Note: the PDK is modified. The flow below ran on ASAP7 with modified .lib files, in which the cells' delays, pin capacitances and power were randomly rescaled. The results are therefore not those of the original ASAP7. The other PDK files (.lef, .gds, wire RC) are unchanged.

$ cat config.mk
export PLATFORM = asap7
export DESIGN_NAME = alu_result_fifo
export DESIGN_NICKNAME = d
export VERILOG_FILES = /design/src/rtl/alu_result_fifo.sv
export SDC_FILE = /design/constraint.sdc
export NUM_CORES = 1
export LEC_CHECK = 0
export BUFFER_PORTS_ARGS = -buffer_cell BUFx2_ASAP7_75t_R
export CORE_MARGIN = 1.5
export CORE_UTILIZATION = 50
export CORNER = TC
export DETAILED_ROUTE_END_ITERATION = 10
export PLACE_DENSITY = 0.74
export REMOVE_ABC_BUFFERS = 1
export SYNTH_ARGS = -nofsm -noshare
export SYNTH_HDL_FRONTEND = slang
export SYNTH_SLANG_ARGS = --single-unit
export TC_NLDM_LIB_FILES = /design/modified/asap7sc7p5t_AO_RVT_TT_nldm_211120.lib /design/modified/asap7sc7p5t_INVBUF_RVT_TT_nldm_220122.lib /design/modified/asap7sc7p5t_OA_RVT_TT_nldm_211120.lib /design/modified/asap7sc7p5t_SIMPLE_RVT_TT_nldm_211120.lib /design/modified/asap7sc7p5t_SEQ_RVT_TT_nldm_220123.lib
$ cat constraint.sdc
# times in ps, capacitances in fF
create_clock -name clk -period 680 [get_ports clk]
set_input_delay 136 -clock clk [delete_from_list [all_inputs] [get_ports clk]]
set_output_delay 136 -clock clk [all_outputs]
set_load 2 [all_outputs]
$ cat src/rtl/alu_result_fifo.sv
// Result FIFO between an ALU and its consumer. Each entry holds the result word plus carry/zero/neg flags.
// Optional sticky-carry accumulation is enabled with the ALU_RESULT_STICKY_CARRY_EN macro.
module alu_result_fifo #(
  parameter int DATA_W = 16,
  parameter int DEPTH  = 4
) (
  input  logic                     clk,
  input  logic                     reset,
  input  logic                     in_valid,
  output logic                     in_ready,
  input  logic [DATA_W-1:0]        in_result,
  input  logic                     in_carry,
  output logic                     out_valid,
  input  logic                     out_ready,
  output logic [DATA_W-1:0]        out_result,
  output logic                     out_carry,
  output logic                     out_zero,
  output logic                     out_neg,
  output logic [$clog2(DEPTH):0]   count,
  input  logic                     clr_sticky,
  output logic                     sticky_carry
);

  localparam int PTR_W = $clog2(DEPTH);
  localparam int CNT_W = PTR_W + 1;

  typedef struct packed {
    logic [DATA_W-1:0] result;
    logic              carry;
    logic              zero;
    logic              neg;
  } entry_t;

  entry_t           mem_q [DEPTH];
  entry_t           head;
  logic [PTR_W-1:0] wr_ptr_q, wr_ptr_d;
  logic [PTR_W-1:0] rd_ptr_q, rd_ptr_d;
  logic [CNT_W-1:0] count_q, count_d;
  logic             push, pop;

  // Handshakes depend only on the registered count, never on in_valid/out_ready.
  assign in_ready  = (count_q != CNT_W'(DEPTH));
  assign out_valid = (count_q != '0);
  assign push      = in_valid & in_ready;
  assign pop       = out_valid & out_ready;

  always_comb begin
    wr_ptr_d = wr_ptr_q;
    rd_ptr_d = rd_ptr_q;
    count_d  = count_q;
    if (push) wr_ptr_d = wr_ptr_q + PTR_W'(1);
    if (pop)  rd_ptr_d = rd_ptr_q + PTR_W'(1);
    case ({push, pop})
      2'b10:   count_d = count_q + CNT_W'(1);
      2'b01:   count_d = count_q - CNT_W'(1);
      default: count_d = count_q;
    endcase
  end

  // NOTE: sequential state uses non-blocking assignments so every register samples pre-edge values.
  always_ff @(posedge clk) begin
    if (reset) begin
      wr_ptr_q <= '0;
      rd_ptr_q <= '0;
      count_q  <= '0;
    end else begin
      wr_ptr_q <= wr_ptr_d;
      rd_ptr_q <= rd_ptr_d;
      count_q  <= count_d;
    end
  end

  // NOTE: storage is deliberately not reset; occupancy alone decides which entries are meaningful.
  always_ff @(posedge clk) begin
    if (!reset && push) begin
      mem_q[wr_ptr_q] <= '{result: in_result,
                           carry:  in_carry,
                           zero:   (in_result == '0),
                           neg:    in_result[DATA_W-1]};
    end
  end

  assign head       = mem_q[rd_ptr_q];
  assign out_result = head.result;
  assign out_carry  = head.carry;
  assign out_zero   = head.zero;
  assign out_neg    = head.neg;
  assign count      = count_q;

`ifdef ALU_RESULT_STICKY_CARRY_EN
  logic sticky_q, sticky_d;

  // A carry-bearing push overrides a same-cycle clear.
  always_comb begin
    sticky_d = sticky_q;
    if (clr_sticky)         sticky_d = 1'b0;
    if (push && in_carry)   sticky_d = 1'b1;
  end

  always_ff @(posedge clk) begin
    if (reset) sticky_q <= 1'b0;
    else       sticky_q <= sticky_d;
  end

  assign sticky_carry = sticky_q;
`else
  logic unused_clr_sticky;
  assign unused_clr_sticky = clr_sticky;
  assign sticky_carry      = 1'b0;
`endif

endmodule

$ cat asap7_excerpts/config.mk
# Excerpt of asap7/config.mk
# The design's config.mk overrides what is set with ?=.
export DONT_USE_CELLS          = *x1p*_ASAP7* *xp*_ASAP7*
export DONT_USE_CELLS          += SDF* ICG*
export IO_PLACER_H             ?= M4
export IO_PLACER_V             ?= M5
export MIN_ROUTING_LAYER       ?= M2
export MIN_CLK_ROUTING_LAYER   ?= M4
export MAX_ROUTING_LAYER       ?= M7
$ cat asap7_excerpts/tech.lef
# Excerpt of asap7/lef/asap7_tech_1x_201209.lef
LAYER M1
  TYPE ROUTING ;
  DIRECTION VERTICAL ;
  PITCH 0.036 ;
  WIDTH 0.018 ;
END M1
LAYER M2
  TYPE ROUTING ;
  DIRECTION HORIZONTAL ;
  WIDTH 0.018 ;
  PITCH 0.045 0.036 ;
END M2
LAYER M3
  TYPE ROUTING ;
  DIRECTION VERTICAL ;
  PITCH 0.036 ;
  WIDTH 0.018 ;
END M3
LAYER M4
  TYPE ROUTING ;
  DIRECTION HORIZONTAL ;
  PITCH 0.048 ;
  WIDTH 0.024 ;
END M4
LAYER M5
  TYPE ROUTING ;
  DIRECTION VERTICAL ;
  PITCH 0.048 ;
  WIDTH 0.024 ;
END M5
LAYER M6
  TYPE ROUTING ;
  DIRECTION HORIZONTAL ;
  PITCH 0.064 ;
  WIDTH 0.032 ;
END M6
LAYER M7
  TYPE ROUTING ;
  DIRECTION VERTICAL ;
  PITCH 0.064 ;
  WIDTH 0.032 ;
  TYPE ROUTING ;
  DIRECTION VERTICAL ;
END M7
# Excerpt of asap7/lef/asap7sc7p5t_28_R_1x_220121a.lef
SITE asap7sc7p5t
  CLASS CORE ;
  SIZE 0.054 BY 0.270 ;
END asap7sc7p5t
$ cat asap7_excerpts/setRC.tcl
# Excerpt of asap7/setRC.tcl
# kohm/um and fF/um, for estimates until the routed wires are extracted.
set_layer_rc -layer M2 -resistance 4.62311E-02 -capacitance 1.84542E-01
set_layer_rc -layer M3 -resistance 3.63251E-02 -capacitance 1.53955E-01
set_layer_rc -layer M4 -resistance 2.03083E-02 -capacitance 1.89434E-01
set_layer_rc -layer M5 -resistance 1.93005E-02 -capacitance 1.71593E-01
set_layer_rc -layer M6 -resistance 1.18619E-02 -capacitance 1.76146E-01
set_layer_rc -layer M7 -resistance 1.25311E-02 -capacitance 1.47030E-01
set_wire_rc -signal -resistance 3.23151E-02 -capacitance 1.73323E-01
set_wire_rc -clock -resistance 5.13971E-02 -capacitance 1.44549E-01
$ cat asap7_excerpts/modified/cells.lib
/* Modified .lib (not the original ASAP7 values) */
/* Excerpt of the modified library that the flow read. It holds, for a selection of cell families,
   the type with the most instances after synthesis of the first run. It also covers part of the
   worst setup path after synthesis of the first run. Some of that path's arcs have their delay
   table, with only the index points near the path's slews and loads. Where several tables fit an
   arc's edges, the slowest sets its delay; tables that set no delay on this path are left out.
   Further tables are examples, with their first few index points only. Units and nominal
   conditions, the same in each file, are given once. Other cells, attributes and tables are
   omitted. */
/* /design/modified/asap7sc7p5t_AO_RVT_TT_nldm_211120.lib (modified) */
library (asap7sc7p5t_AO_RVT_TT_nldm_211120) {
  delay_model : table_lookup;
  capacitive_load_unit (1,ff);
  leakage_power_unit : "1pW";
  time_unit : "1ps";
  voltage_unit : "1V";
  nom_voltage : 0.7;
  lu_table_template (delay_template_7x7_x1) {
    variable_1 : input_net_transition;
    variable_2 : total_output_net_capacitance;
  }
  power_lut_template (power_template_7x7_x1) {
    variable_1 : input_transition_time;
    variable_2 : total_output_net_capacitance;
  }
  cell (AO21x1_ASAP7_75t_R) {
    area : 0.08748;
    leakage_power () {
      value : 151.666;
    }
    pin (Y) {
      direction : output;
      function : "(A1 * A2) + (B)";
      timing () {
        related_pin : "B";
        timing_sense : positive_unate;
        timing_type : combinational;
        when : "(!A1 * A2)";
        cell_fall (delay_template_7x7_x1) {
          index_1 ("5, 10, 20");
          index_2 ("0.72, 1.44, 2.88");
          values ( \
            "17.8966, 20.5206, 25.05", \
            "18.9702, 21.5945, 26.1211", \
            "21.171, 23.7778, 28.3119" \
          );
        }
      }
      internal_power () {
        related_pin : "B";
        when : "(!A1 * !A2)";
        rise_power (power_template_7x7_x1) {
          index_1 ("5, 10");
          index_2 ("0.72, 1.44");
          values ( \
            "0.141501, 0.147176", \
            "0.135677, 0.141032" \
          );
        }
      }
    }
    pin (A1) {
      direction : input;
      capacitance : 0.483742;
      rise_capacitance : 0.483742;
      fall_capacitance : 0.476307;
    }
    pin (A2) {
      direction : input;
      capacitance : 0.495917;
      rise_capacitance : 0.495917;
      fall_capacitance : 0.495561;
    }
    pin (B) {
      direction : input;
      capacitance : 0.496541;
      rise_capacitance : 0.491124;
      fall_capacitance : 0.496541;
    }
  }
}
/* /design/modified/asap7sc7p5t_INVBUF_RVT_TT_nldm_220122.lib (modified) */
library (asap7sc7p5t_INVBUF_RVT_TT_nldm_211120) {
  lu_table_template (delay_template_7x7_x1) {
    variable_1 : input_net_transition;
    variable_2 : total_output_net_capacitance;
  }
  cell (BUFx2_ASAP7_75t_R) {
    area : 0.0729;
    leakage_power () {
      value : 170.532;
    }
    pin (Y) {
      direction : output;
      function : "A";
      timing () {
        related_pin : "A";
        timing_sense : positive_unate;
        timing_type : combinational;
        cell_fall (delay_template_7x7_x1) {
          index_1 ("20, 40");
          index_2 ("2.88, 5.76");
          values ( \
            "23.0644, 27.5333", \
            "28.7426, 33.2869" \
          );
        }
      }
    }
    pin (A) {
      direction : input;
      capacitance : 0.571679;
      rise_capacitance : 0.571679;
      fall_capacitance : 0.571626;
    }
  }
  cell (INVx1_ASAP7_75t_R) {
    area : 0.04374;
    leakage_power () {
      value : 83.3888;
    }
    pin (Y) {
      direction : output;
      function : "!A";
      timing () {
        related_pin : "A";
        timing_sense : negative_unate;
        timing_type : combinational;
        cell_fall (delay_template_7x7_x1) {
          index_1 ("20, 40, 80, 160");
          index_2 ("2.88, 5.76");
          values ( \
            "17.8496, 26.8661", \
            "23.8457, 33.9975", \
            "32.2007, 45.7282", \
            "43.0345, 61.8165" \
          );
        }
      }
    }
    pin (A) {
      direction : input;
      capacitance : 0.51454;
      rise_capacitance : 0.51454;
      fall_capacitance : 0.514307;
    }
  }
}
/* /design/modified/asap7sc7p5t_OA_RVT_TT_nldm_211120.lib (modified) */
library (asap7sc7p5t_OA_RVT_TT_nldm_211120) {
  lu_table_template (delay_template_7x7_x1) {
    variable_1 : input_net_transition;
    variable_2 : total_output_net_capacitance;
  }
  cell (OA211x2_ASAP7_75t_R) {
    area : 0.11664;
    leakage_power () {
      value : 190.135;
    }
    pin (Y) {
      direction : output;
      function : "(A1 * B * C) + (A2 * B * C)";
      timing () {
        related_pin : "C";
        timing_sense : positive_unate;
        timing_type : combinational;
        when : "(A1 * A2 * B)";
        cell_fall (delay_template_7x7_x1) {
          index_1 ("10, 20");
          index_2 ("1.44, 2.88, 5.76");
          values ( \
            "28.5994, 31.6175, 36.3832", \
            "31.157, 34.1718, 38.9153" \
          );
        }
      }
    }
    pin (A1) {
      direction : input;
      capacitance : 0.468568;
      rise_capacitance : 0.463798;
      fall_capacitance : 0.468568;
    }
    pin (A2) {
      direction : input;
      capacitance : 0.496232;
      rise_capacitance : 0.495985;
      fall_capacitance : 0.496232;
    }
    pin (B) {
      direction : input;
      capacitance : 0.37806;
      rise_capacitance : 0.37806;
      fall_capacitance : 0.372047;
    }
    pin (C) {
      direction : input;
      capacitance : 0.388276;
      rise_capacitance : 0.388276;
      fall_capacitance : 0.380022;
    }
  }
}
/* /design/modified/asap7sc7p5t_SIMPLE_RVT_TT_nldm_211120.lib (modified) */
library (asap7sc7p5t_SIMPLE_RVT_TT_nldm_211120) {
  lu_table_template (delay_template_7x7_x1) {
    variable_1 : input_net_transition;
    variable_2 : total_output_net_capacitance;
  }
  power_lut_template (power_template_7x7_x1) {
    variable_1 : input_transition_time;
    variable_2 : total_output_net_capacitance;
  }
  cell (AND3x1_ASAP7_75t_R) {
    area : 0.08748;
    leakage_power () {
      value : 98.7448;
    }
    pin (Y) {
      direction : output;
      function : "(A * B * C)";
      timing () {
        related_pin : "A";
        timing_sense : positive_unate;
        timing_type : combinational;
        cell_rise (delay_template_7x7_x1) {
          index_1 ("5, 10");
          index_2 ("0.72, 1.44");
          values ( \
            "24.9696, 29.2816", \
            "26.4469, 30.8127" \
          );
        }
      }
      internal_power () {
        related_pin : "C";
        rise_power (power_template_7x7_x1) {
          index_1 ("5, 10");
          index_2 ("0.72, 1.44, 2.88");
          values ( \
            "0.148071, 0.15453, 0.161472", \
            "0.143202, 0.149365, 0.156349" \
          );
        }
      }
    }
    pin (A) {
      direction : input;
      capacitance : 0.518984;
      rise_capacitance : 0.51841;
      fall_capacitance : 0.518984;
    }
    pin (B) {
      direction : input;
      capacitance : 0.486653;
      rise_capacitance : 0.486653;
      fall_capacitance : 0.476169;
    }
    pin (C) {
      direction : input;
      capacitance : 0.486015;
      rise_capacitance : 0.486015;
      fall_capacitance : 0.474564;
    }
  }
  cell (NAND2x1_ASAP7_75t_R) {
    area : 0.08748;
    leakage_power () {
      value : 88.4984;
    }
    pin (Y) {
      direction : output;
      function : "(!A) + (!B)";
      timing () {
        related_pin : "A";
        timing_sense : negative_unate;
        timing_type : combinational;
        cell_rise (delay_template_7x7_x1) {
          index_1 ("5, 10");
          index_2 ("0.72, 1.44, 2.88");
          values ( \
            "7.57528, 9.73915, 13.9596", \
            "8.82752, 11.0624, 15.2688" \
          );
        }
      }
    }
    pin (A) {
      direction : input;
      capacitance : 0.960478;
      rise_capacitance : 0.960478;
      fall_capacitance : 0.925352;
    }
    pin (B) {
      direction : input;
      capacitance : 0.960621;
      rise_capacitance : 0.959178;
      fall_capacitance : 0.960621;
    }
  }
  cell (NOR2x1_ASAP7_75t_R) {
    area : 0.08748;
    leakage_power () {
      value : 171.511;
    }
    pin (Y) {
      direction : output;
      function : "(!A * !B)";
      timing () {
        related_pin : "A";
        timing_sense : negative_unate;
        timing_type : combinational;
        cell_rise (delay_template_7x7_x1) {
          index_1 ("5, 10, 20");
          index_2 ("0.72, 1.44");
          values ( \
            "9.4011, 12.243", \
            "10.9242, 13.7885", \
            "13.3423, 16.5296" \
          );
        }
      }
    }
    pin (A) {
      direction : input;
      capacitance : 0.901224;
      rise_capacitance : 0.867369;
      fall_capacitance : 0.901224;
    }
    pin (B) {
      direction : input;
      capacitance : 0.915462;
      rise_capacitance : 0.915462;
      fall_capacitance : 0.913239;
    }
  }
  cell (OR3x1_ASAP7_75t_R) {
    area : 0.08748;
    leakage_power () {
      value : 123.483;
    }
    pin (Y) {
      direction : output;
      function : "(A) + (B) + (C)";
      timing () {
        related_pin : "A";
        timing_sense : positive_unate;
        timing_type : combinational;
        cell_rise (delay_template_7x7_x1) {
          index_1 ("5, 10");
          index_2 ("0.72, 1.44, 2.88");
          values ( \
            "15.3004, 18.8197, 25.5078", \
            "17.2275, 20.7401, 27.4388" \
          );
        }
      }
    }
    pin (A) {
      direction : input;
      capacitance : 0.508698;
      rise_capacitance : 0.508698;
      fall_capacitance : 0.506894;
    }
    pin (B) {
      direction : input;
      capacitance : 0.475633;
      rise_capacitance : 0.465899;
      fall_capacitance : 0.475633;
    }
    pin (C) {
      direction : input;
      capacitance : 0.475879;
      rise_capacitance : 0.465237;
      fall_capacitance : 0.475879;
    }
  }
  cell (TIELOx1_ASAP7_75t_R) {
    area : 0.04374;
    leakage_power () {
      value : 3.14562;
    }
    pin (L) {
      direction : output;
      function : "0";
    }
  }
  cell (XNOR2x2_ASAP7_75t_R) {
    area : 0.16038;
    leakage_power () {
      value : 234.172;
    }
    pin (Y) {
      direction : output;
      function : "(A * B) + (!A * !B)";
      timing () {
        related_pin : "A";
        timing_sense : positive_unate;
        timing_type : combinational;
        when : "B";
        cell_rise (delay_template_7x7_x1) {
          index_1 ("5, 10");
          index_2 ("1.44, 2.88");
          values ( \
            "16.7581, 19.5862", \
            "17.6417, 20.4695" \
          );
        }
      }
    }
    pin (A) {
      direction : input;
      capacitance : 0.787851;
      rise_capacitance : 0.784398;
      fall_capacitance : 0.787851;
    }
    pin (B) {
      direction : input;
      capacitance : 0.761682;
      rise_capacitance : 0.761682;
      fall_capacitance : 0.676974;
    }
  }
}
/* /design/modified/asap7sc7p5t_SEQ_RVT_TT_nldm_220123.lib (modified) */
library (asap7sc7p5t_SEQ_RVT_TT_nldm_220123) {
  lu_table_template (delay_template_7x7) {
    variable_1 : input_net_transition;
    variable_2 : total_output_net_capacitance;
  }
  power_lut_template (passive_power_template_7x1) {
    variable_1 : input_transition_time;
  }
  cell (DFFHQNx1_ASAP7_75t_R) {
    area : 0.2916;
    leakage_power () {
      value : 360.687;
    }
    pin (QN) {
      direction : output;
      function : "IQN";
      timing () {
        related_pin : "CLK";
        timing_sense : non_unate;
        timing_type : rising_edge;
        cell_rise (delay_template_7x7) {
          index_1 ("5, 10");
          index_2 ("2.88, 5.76");
          values ( \
            "78.2003, 95.6333", \
            "80.4704, 97.901" \
          );
        }
      }
    }
    pin (CLK) {
      direction : input;
      capacitance : 0.360799;
      rise_capacitance : 0.360595;
      fall_capacitance : 0.360799;
      internal_power () {
        when : "(!D * !QN)";
        fall_power (passive_power_template_7x1) {
          index_1 ("5, 10, 20");
          values ( \
            "0.631221, 0.627446, 0.620957" \
          );
        }
      }
    }
    pin (D) {
      direction : input;
      capacitance : 0.424705;
      rise_capacitance : 0.424705;
      fall_capacitance : 0.422337;
    }
    ff (IQN,IQNN) {
      clocked_on : "CLK";
      next_state : "!D";
    }
  }
}
The following results are with the modified .lib, not the original.
# Cells and area after synthesis of the first run, for the excerpt's cell types
synth_cells_by_type:
  columns: ["lib_cell", "count", "area_um2"]
  rows:
  - ["AO21x1", 109, 9.535]
  - ["DFFHQNx1", 81, 23.620]
  - ["INVx1", 79, 3.455]
  - ["AND3x1", 58, 5.074]
  - ["NOR2x1", 36, 3.149]
  - ["BUFx2", 31, 2.260]
  - ["NAND2x1", 24, 2.100]
  - ["OA211x2", 20, 2.333]
  - ["OR3x1", 5, 0.437]
  - ["XNOR2x2", 2, 0.321]
  - ["TIELOx1", 1, 0.044]
  - ["other types (13)", 24, 2.595]
  - ["total", 470, 54.923]

# Slew, load and delay along the worst setup path after synthesis of the first run
# No wires, ideal clock.
synth_launch:
  kind: "reg-to-output"
  launch_clock_arrival_ps: 0.0
synth_arcs:
  columns: ["lib_cell", "pins", "edges", "input_transition_ps", "fanout", "load_fF", "arc_delay_ps", "t_out_ps"]
  rows:
  - ["DFFHQNx1", "CLK to QN", "rise to rise", 0.0, 10, 4.96, 88.5, 88.5]
  - ["INVx1", "A to Y", "rise to fall", 71.0, 9, 3.61, 33.6, 122.1]
  - ["BUFx2", "A to Y", "fall to fall", 38.4, 10, 3.80, 29.7, 151.8]
  - ["OA211x2", "C to Y", "fall to fall", 15.5, 1, 0.50, 28.0, 179.8]
  - ["AO21x1", "B to Y", "fall to fall", 9.1, 1, 2.00, 23.2, 203.0]
synth_path_end:
  arrival_ps: 203.0
  t_required_ps: 544.0
  path_slack_ps: 341.0

The following results are with the modified .lib, not the original.
==> results of run 1 <==
[final cells by class]
cell class,count,area [sq um]
fillers,607,47.5
well taps,76,2.22
tie cells,1,0.0437
inverters,80,3.51
multi-input cells,277,25.5
repair buffers,44,3.21
flip-flops and latches,81,23.6
clock inverters,3,0.160
clock buffers,13,1.12
[sequential cells by signal, indices dropped and copies added, names as in the netlist, named ones only]
name,count
mem_q,72
count,3
wr_ptr_q,2
rd_ptr_q,2
[final timing paths]
kind	slack [ps]	end	startpoint	depth (start not counted)
max reg2reg	378	mem_q[2][11]	wr_ptr_q[1]	4
min reg2reg	69	mem_q[0][1]	mem_q[0][1]	2
min	69	mem_q[0][1]	mem_q[0][1]	2
max	141	out_result[15]	flop	4
[worst max-delay path, stage by stage (launching register included)]
cell and delay, ps:
DFFHQNx1 153, INVx1 96, OA211x2 54, AO21x1 22, BUFx2 20
[power breakdown]
part	switching [mW]	internal [mW]	total, mW	leakage, nW
sequential	0.0246	0.233	0.257	29.1
clock	0.0403	0.0362	0.0764	1.68
combinational	0.0479	0.0870	0.135	36.4
[metal layers]
| layer | vias to the layer above | part of all wire | track usage |
|---|---|---|---|
| M5 | 0 | 0.031 | 0.0234 |
| M7 | - | 0 | 0 |
| M1 | 1581 | - | - |
| M6 | 0 | 0 | 0 |
| M4 | 31 | 0.084 | 0.0256 |
| M2 | 2012 | 0.42 | 0.160 |
| M3 | 163 | 0.47 | 0.136 |
[cells by family after synthesis]
kind of cell / after synthesis / synth area share
XOR/XNOR: 3 / 0.00876
flip-flops: 81 / 0.430
AND/OR/NAND/NOR: 136 / 0.220
buffers and inverters: 111 / 0.105
AO/OA/AOI/OAI: 138 / 0.235
other: 1 / 0.000796
[synth_stat cells]
cell | count | area share
NOR3x1 | 1 | 0.0029
AO21x1 | 109 | 0.17
AND2x2 | 4 | 0.0064
OR3x2 | 1 | 0.0019
OR2x2 | 3 | 0.0048
INVx2 | 1 | 0.0011
OAI21x1 | 4 | 0.0085
OA211x2 | 20 | 0.042
OA21x2 | 2 | 0.0037
DFFHQNx1 | 81 | 0.43
XNOR2x2 | 2 | 0.0058
OR4x1 | 1 | 0.0019
NOR2x1 | 36 | 0.057
BUFx2 | 31 | 0.041
AOI21x1 | 2 | 0.0042
AOI22x1 | 1 | 0.0027
INVx1 | 79 | 0.063
OR4x2 | 2 | 0.0042
OR5x1 | 1 | 0.0021
TIELOx1 | 1 | 0.00080
AND3x1 | 58 | 0.092
NAND2x1 | 24 | 0.038
OR3x1 | 5 | 0.0080
XOR2x2 | 1 | 0.0029
==> results.json, run 1 <==
{
  "status": "finished clean",
  "die_area_sq_um": 182,
  "critPathKind": "flop to output pin",
  "io_buffers": 44,
  "clock_path_buffers": 2,
  "initial_core_util": 0.514,
  "finalMaxSlewViolations": 0,
  "die_w_microns": 13.5,
  "die_y_microns": 13.5,
  "cts_root_buf": "BUFx2",
  "layout_common_cells": "AO21x1, INVx1, DFFHQNx1",
  "drc": 0,
  "p_per_area_nw_per_um2": 7890,
  "globalRouteOverflowTotal": 0,
  "peakVddDrop_mv": 2.72,
  "syn_to_final_growth_pct": 8.15,
  "instances_no_fill": 575,
  "setup_viol": 0,
  "pre_cts_slack_ps": 210,
  "synth_cells": 470,
  "dpl.cell_count": 559,
  "dr_wl_m4_microns": 86,
  "worstPathMaxFanout": 19,
  "drt-initial-drc-count": 48,
  "hold_viol": 0,
  "grt_util_all_layers": 0.0703,
  "wirelength_microns": 1030,
  "relSlewSlack": 0.150,
  "fin_skew_ps": 4.68,
  "drt-m2-wl_microns": 428,
  "fp-row-count": 38,
  "power.leakage_nw": 67.1,
  "crit_path_end_kind": "output pin",
  "period_needed_ps": 539,
  "worst_pin_slew_ps": 272,
  "antennaDiodeCount": 0,
  "io-pin-count": 47,
  "p_total_mw": 0.469,
  "dp_hpwl_microns": 635,
  "setup_slack_ps": 141,
  "ys_warn_count": 1,
  "nNetsFinal": 516,
  "htreeDepth": 3,
  "layout-drive-gt1-share": 0.190,
  "final_antenna_net_count": 0,
  "synthDistinctLibCells": 24,
  "wl_per_cell_microns": 1.78,
  "cts_made_buffers": 9,
  "grt_pass1_vias": 3571,
  "drt_first_pass_iters": 3,
  "ys_seq_elements": 81,
  "hp-class": "flop to flop",
  "whs_ps": 69.2,
  "postLayoutCellArea_sq_um": 59.4,
  "vias_per_cell": 6.59,
  "cts_hold_buf": 0,
  "tns_ps": 0,
  "ys_seq_area_frac": 0.430,
  "critical_path_arrival_ps": 403,
  "place_area_sq_um": 58.1,
  "layout_commonest_cell": "AO21x1",
  "via_count": 3787,
  "postCtsSetupRepairBufs": 0,
  "grt_pass1_wl_microns": 1650,
  "cts_sinks": 81,
  "rsz0062_at_grt": "false",
  "avgSynthCellArea_sq_um": 0.117,
  "clk_pin_slew_worst_paths_ps": 30,
  "core_sq_um": 107,
  "cap_violations": 0,
  "setup.worst_path.start_class": "flop",
  "fin_crit_sh": 0.793,
  "gp_congestion": 0.499,
  "cts-resized-gates": 0,
  "netlist_area_sq_um": 54.9,
  "final_core_util": 0.555,
  "critical_path_required_ps": 544,
  "cts_tree": "done",
  "grt_max_degree": 73,
  "clock_latency_ps": 55,
  "fmax_ghz": 1.85,
  "wl_m3_microns": 478
}
Note: power is estimated with default switching activity, not from simulation.
==> run 2, diff against run 1 <==
- clock period: 680 -> 530 ps (I/O delays scaled with it)
The following results are with the modified .lib, not the original.
==> run 2 against run 1 <==
Die area unchanged. Setup slack got worse by 47 ps. Largest cell class unchanged. Non-clock buffer count increased by 3. Total power increased by 25%. Register-to-register slack got worse by 150 ps. Combinational power increased by 30%. Clock skew increased by 0.34 ps. Utilization increased by 0.12 points. Final cell count increased by 0.52%.
==> results.json, run 2 (same netlist as run 1, synthesis figures left out) <==
{
  "multiInputGateArea_sq_um": 25.5,
  "p_per_area_nw_per_um2": 9860,
  "syn_to_final_growth_pct": 8.39,
  "whs_ps": 61.6,
  "nNetsFinal": 519,
  "io-pin-count": 47,
  "wirelength_microns": 1020,
  "worst_pin_slew_ps": 160,
  "layout_commonest_cell": "AO21x1",
  "grt_util_all_layers": 0.0699,
  "layout_common_cells": "AO21x1, INVx1, DFFHQNx1",
  "grt_pass1_wl_microns": 1650,
  "critical_path_required_ps": 424,
  "fmax_ghz": 2.29,
  "drt-initial-drc-count": 66,
  "largest_reg_flops": 72,
  "cts_tree": "done",
  "internal-power_mw": 0.444,
  "critPathKind": "flop to output pin",
  "final_antenna_net_count": 0,
  "n_fill_cell": 578,
  "cts_hold_buf": 0,
  "relSlewSlack": 0.501,
  "fin_crit_sh": 0.823,
  "globalRouteOverflowTotal": 0,
  "die_y_microns": 13.5,
  "critical_path_arrival_ps": 330,
  "p_comb_frac": 0.300,
  "postLayoutCellArea_sq_um": 59.5,
  "layout-drive-gt1-share": 0.191,
  "cts_root_buf": "BUFx2",
  "die_w_microns": 13.5,
  "rsz0062_at_grt": "false",
  "dp_hpwl_microns": 642,
  "postCtsSetupRepairBufs": 0,
  "worstPathMaxFanout": 48,
  "hp-class": "primary input to flop",
  "cts-resized-gates": 0,
  "top_register": "mem_q",
  "finalMaxSlewViolations": 0,
  "setup.worst_path.start_class": "flop",
  "setup_viol": 0,
  "grt_pass1_vias": 3625,
  "power_frac_seq": 0.558,
  "dr_wl_m4_microns": 103,
  "hold_viol": 0,
  "wl_m3_microns": 472,
  "cap_violations": 0,
  "clock_path_buffers": 2,
  "via_count": 3845,
  "period_needed_ps": 436,
  "htreeDepth": 3,
  "die_area_sq_um": 182,
  "swShare": 0.244,
  "vias_per_cell": 6.65,
  "cts_sinks": 81,
  "status": "finished clean",
  "drt_first_pass_iters": 4,
  "antennaDiodeCount": 0,
  "gp_congestion": 0.506,
  "clkPwrFrac": 0.141,
  "initial_core_util": 0.514,
  "place_area_sq_um": 58.4,
  "power.leakage_nw": 67.7,
  "drt-m2-wl_microns": 413,
  "grt_max_degree": 49,
  "fp-row-count": 38,
  "wl_per_cell_microns": 1.76,
  "core_sq_um": 107,
  "fin_skew_ps": 5.02,
  "peakVddDrop_mv": 3.30,
  "io_buffers": 44,
  "p_sw_mw": 0.143,
  "clk_pin_slew_worst_paths_ps": 29,
  "p_total_mw": 0.587,
  "crit_path_end_kind": "output pin",
  "drc": 0,
  "cts_made_buffers": 9,
  "clock_latency_ps": 54,
  "seqCellArea_sq_um": 23.6
}
run 2: layer usage:
layer	vias to the layer above	GRT usage	part of all wire
M7	-	0	0
M1	1587	-	-
M3	227	0.135	0.46
M2	1998	0.162	0.41
M5	0	0.0216	0.028
M6	0	0	0
M4	33	0.0227	0.10
run 2: worst paths after layout:
| path | to | from | depth (start not counted) | slack [ps] |
|---|---|---|---|---|
| setup / recovery | out_result[15] | flop | 4 | 94 |
| hold / removal | mem_q[3][7] | in_result[4] | 2 | 62 |
| setup reg to reg | mem_q[0][8] | wr_ptr_q[1] | 3 | 226 |
| hold reg to reg | mem_q[0][1] | mem_q[0][1] | 2 | 69 |
run 2: power by group through the flow:
stage | logic, mW | registers [mW] | clock network (mW)
floorplan | 0.141 | 0.336 | 0
global placement | 0.174 | 0.337 | 0
detailed placement | 0.176 | 0.337 | 0
CTS | 0.177 | 0.328 | 0.0842
global route | 0.185 | 0.331 | 0.0902
finish | 0.176 | 0.328 | 0.0830
run 2: critical path, cell delays in order (launching register included):
cell and delay [ps]:
DFFHQNx3 144, BUFx6f 51, OA211x2 32, AO21x1 21, BUFx2 19
run 2: cell type report:
type                    count  area share
clock buffers              10      0.0130
well taps                  76      0.0372
inverters                  80      0.0590
tie cells                   1    0.000735
clock inverters             6     0.00539
repair buffers             47      0.0593
flip-flops and latches     81       0.397
multi-input cells         277       0.428
run 2: stage by stage:
stage | utilization | instances | worst slack, ps | TNS (ps)
floorplan | - | 439 | -11.5 | -116
global placement | 0.546 | 562 | 159 | 0
finish | 0.557 | 578 | 93.6 | 0
global route | 0.557 | 578 | 73.3 | 0
detailed placement | 0.546 | 562 | 157 | 0
CTS | 0.557 | 578 | 89.8 | 0
==> run 3, diff against run 2 <==
- clock period: 530 -> 407 ps (I/O delays scaled with it)
The following results are with the modified .lib, not the original.
==> run 3 against run 2 <==
Via count shrank 1.1%. Clock skew grew 0.61 ps. Total power grew 35%. Design area grew 0.66%. Final cell count grew 0.17%. Die area is the same. Hold slack lost 25 ps. Critical endpoint unchanged. Highest routed layer unchanged.
==> results.json, run 3 (same netlist as run 1, synthesis figures left out) <==
{
  "cts_sinks": 81,
  "reg2reg_setup_slack_ps": 122,
  "via_count": 3801,
  "drt-m2-wl_microns": 403,
  "r2r_cells": 4,
  "layout_common_cells": "AO21x1, DFFHQNx1, INVx1",
  "final_core_util": 0.560,
  "die_y_microns": 13.5,
  "status": "finished clean",
  "core_sq_um": 107,
  "io_buffers": 44,
  "cts_made_buffers": 9,
  "antennaDiodeCount": 0,
  "r2r-start": "count[0]",
  "gp_congestion": 0.499,
  "layout-drive-gt1-share": 0.201,
  "power.leakage_nw": 68.5,
  "nNetsFinal": 520,
  "top_register": "mem_q",
  "hold_viol": 0,
  "wl_m3_microns": 478,
  "clock_latency_ps": 55,
  "hold_path_depth": 2,
  "dp_hpwl_microns": 650,
  "timing.rr.end": "mem_q[2][3]",
  "peakVddDrop_mv": 4.55,
  "syn_to_final_growth_pct": 9.11,
  "die_w_microns": 13.5,
  "critical_path_arrival_ps": 303,
  "fmax_ghz": 2.60,
  "instances_no_fill": 579,
  "hp-class": "primary input to flop",
  "rsz0062_at_grt": "false",
  "postCtsSetupRepairBufs": 0,
  "finalMaxSlewViolations": 0,
  "cts_hold_buf": 0,
  "die_area_sq_um": 182,
  "whs_ps": 36.6,
  "wl_per_cell_microns": 1.74,
  "grt_pass1_vias": 3652,
  "drt_first_pass_iters": 3,
  "cts-resized-gates": 0,
  "critical_path_required_ps": 326,
  "drt-initial-drc-count": 113,
  "globalRouteOverflowTotal": 0,
  "wirelength_microns": 1010,
  "grt_max_degree": 73,
  "setup_slack_ps": 22.8,
  "setup.worst_path.start_class": "flop",
  "crit_path_end_kind": "output pin",
  "fin_crit_sh": 0.944,
  "fin_skew_ps": 5.62,
  "clk_pin_slew_worst_paths_ps": 30,
  "clock_path_buffers": 2,
  "tns_ps": 0,
  "cts_root_buf": "BUFx2",
  "final_antenna_net_count": 0,
  "layout_commonest_cell": "AO21x1",
  "period_needed_ps": 384,
  "p_per_area_nw_per_um2": 13200,
  "grt_util_all_layers": 0.0705,
  "largest_reg_flops": 72,
  "cts_tree": "done",
  "worstPathMaxFanout": 19,
  "relSlewSlack": 0.636,
  "crit_end": "out_result[15]",
  "drc": 0,
  "critPathKind": "flop to output pin",
  "dr_wl_m4_microns": 88,
  "cap_violations": 0,
  "grt_pass1_wl_microns": 1690,
  "io-pin-count": 47,
  "vias_per_cell": 6.56,
  "worst_pin_slew_ps": 116,
  "pre_cts_slack_ps": 89.4,
  "setup_viol": 0,
  "dpl.cell_count": 563,
  "initial_core_util": 0.514,
  "fp-row-count": 38,
  "htreeDepth": 3
}
-- run 3: cell types whose count changed in the layout (fill, tap and decap cells not counted), sizes merged --
cell,change
BUF,+5
INV,-4
-- run 3: metal layers --
metal,part of all wire,up-vias,GRT usage
M7,0,-,0
M3,0.48,188,0.138
M1,-,1589,-
M6,0,0,0
M2,0.40,1990,0.162
M4,0.087,34,0.0184
M5,0.035,0,0.0265
-- run 3: per-stage QoR --
step / area [sq um] / power, mW
6_report: 59.9 / 0.793
5_1_grt: 59.9 / 0.819
4_1_cts: 59.9 / 0.796
3_5_place_dp: 58.5 / 0.669
3_3_place_gp: 58.5 / 0.665
2_1_floorplan: 52.7 / 0.621
-- run 3: worst max-delay path, stage by stage (launching register included) --
cell and delay [ps]:
DFFHQNx1 71, BUFx3 32, INVx1 54, OA211x2 47, AO21x1 21, BUFx2 20
-- run 3: final cells by class --
type	instances	area (sq um)
Clock buffer	14	1.24
Clock inverter	2	0.160
Fill cell	621	47.0
Inverter	80	3.51
Multi-Input combinational cell	277	25.5
Sequential cell	81	23.6
Tap cell	76	2.22
Tie cell	1	0.0437
Timing Repair Buffer	48	3.62
-- run 3: how the worst min path moves through the flow --
| stage | startpoint | to |
|---|---|---|
| after global placement | mem_q[0][1] | mem_q[0][1] |
| after global routing | in_result[12] | mem_q[3][15] |
| after CTS | in_result[12] | mem_q[3][15] |
| after detailed placement | mem_q[0][1] | mem_q[0][1] |
| final | in_result[4] | mem_q[3][7] |
| after floorplan | mem_q[0][1] | mem_q[0][1] |
-- run 3: power breakdown --
group | total [mW] | leakage [nW] | switching, mW | internal [mW]
sequential | 0.427 | 29.1 | 0.0380 | 0.389
clock | 0.137 | 1.95 | 0.0684 | 0.0684
combinational | 0.230 | 37.5 | 0.0836 | 0.146
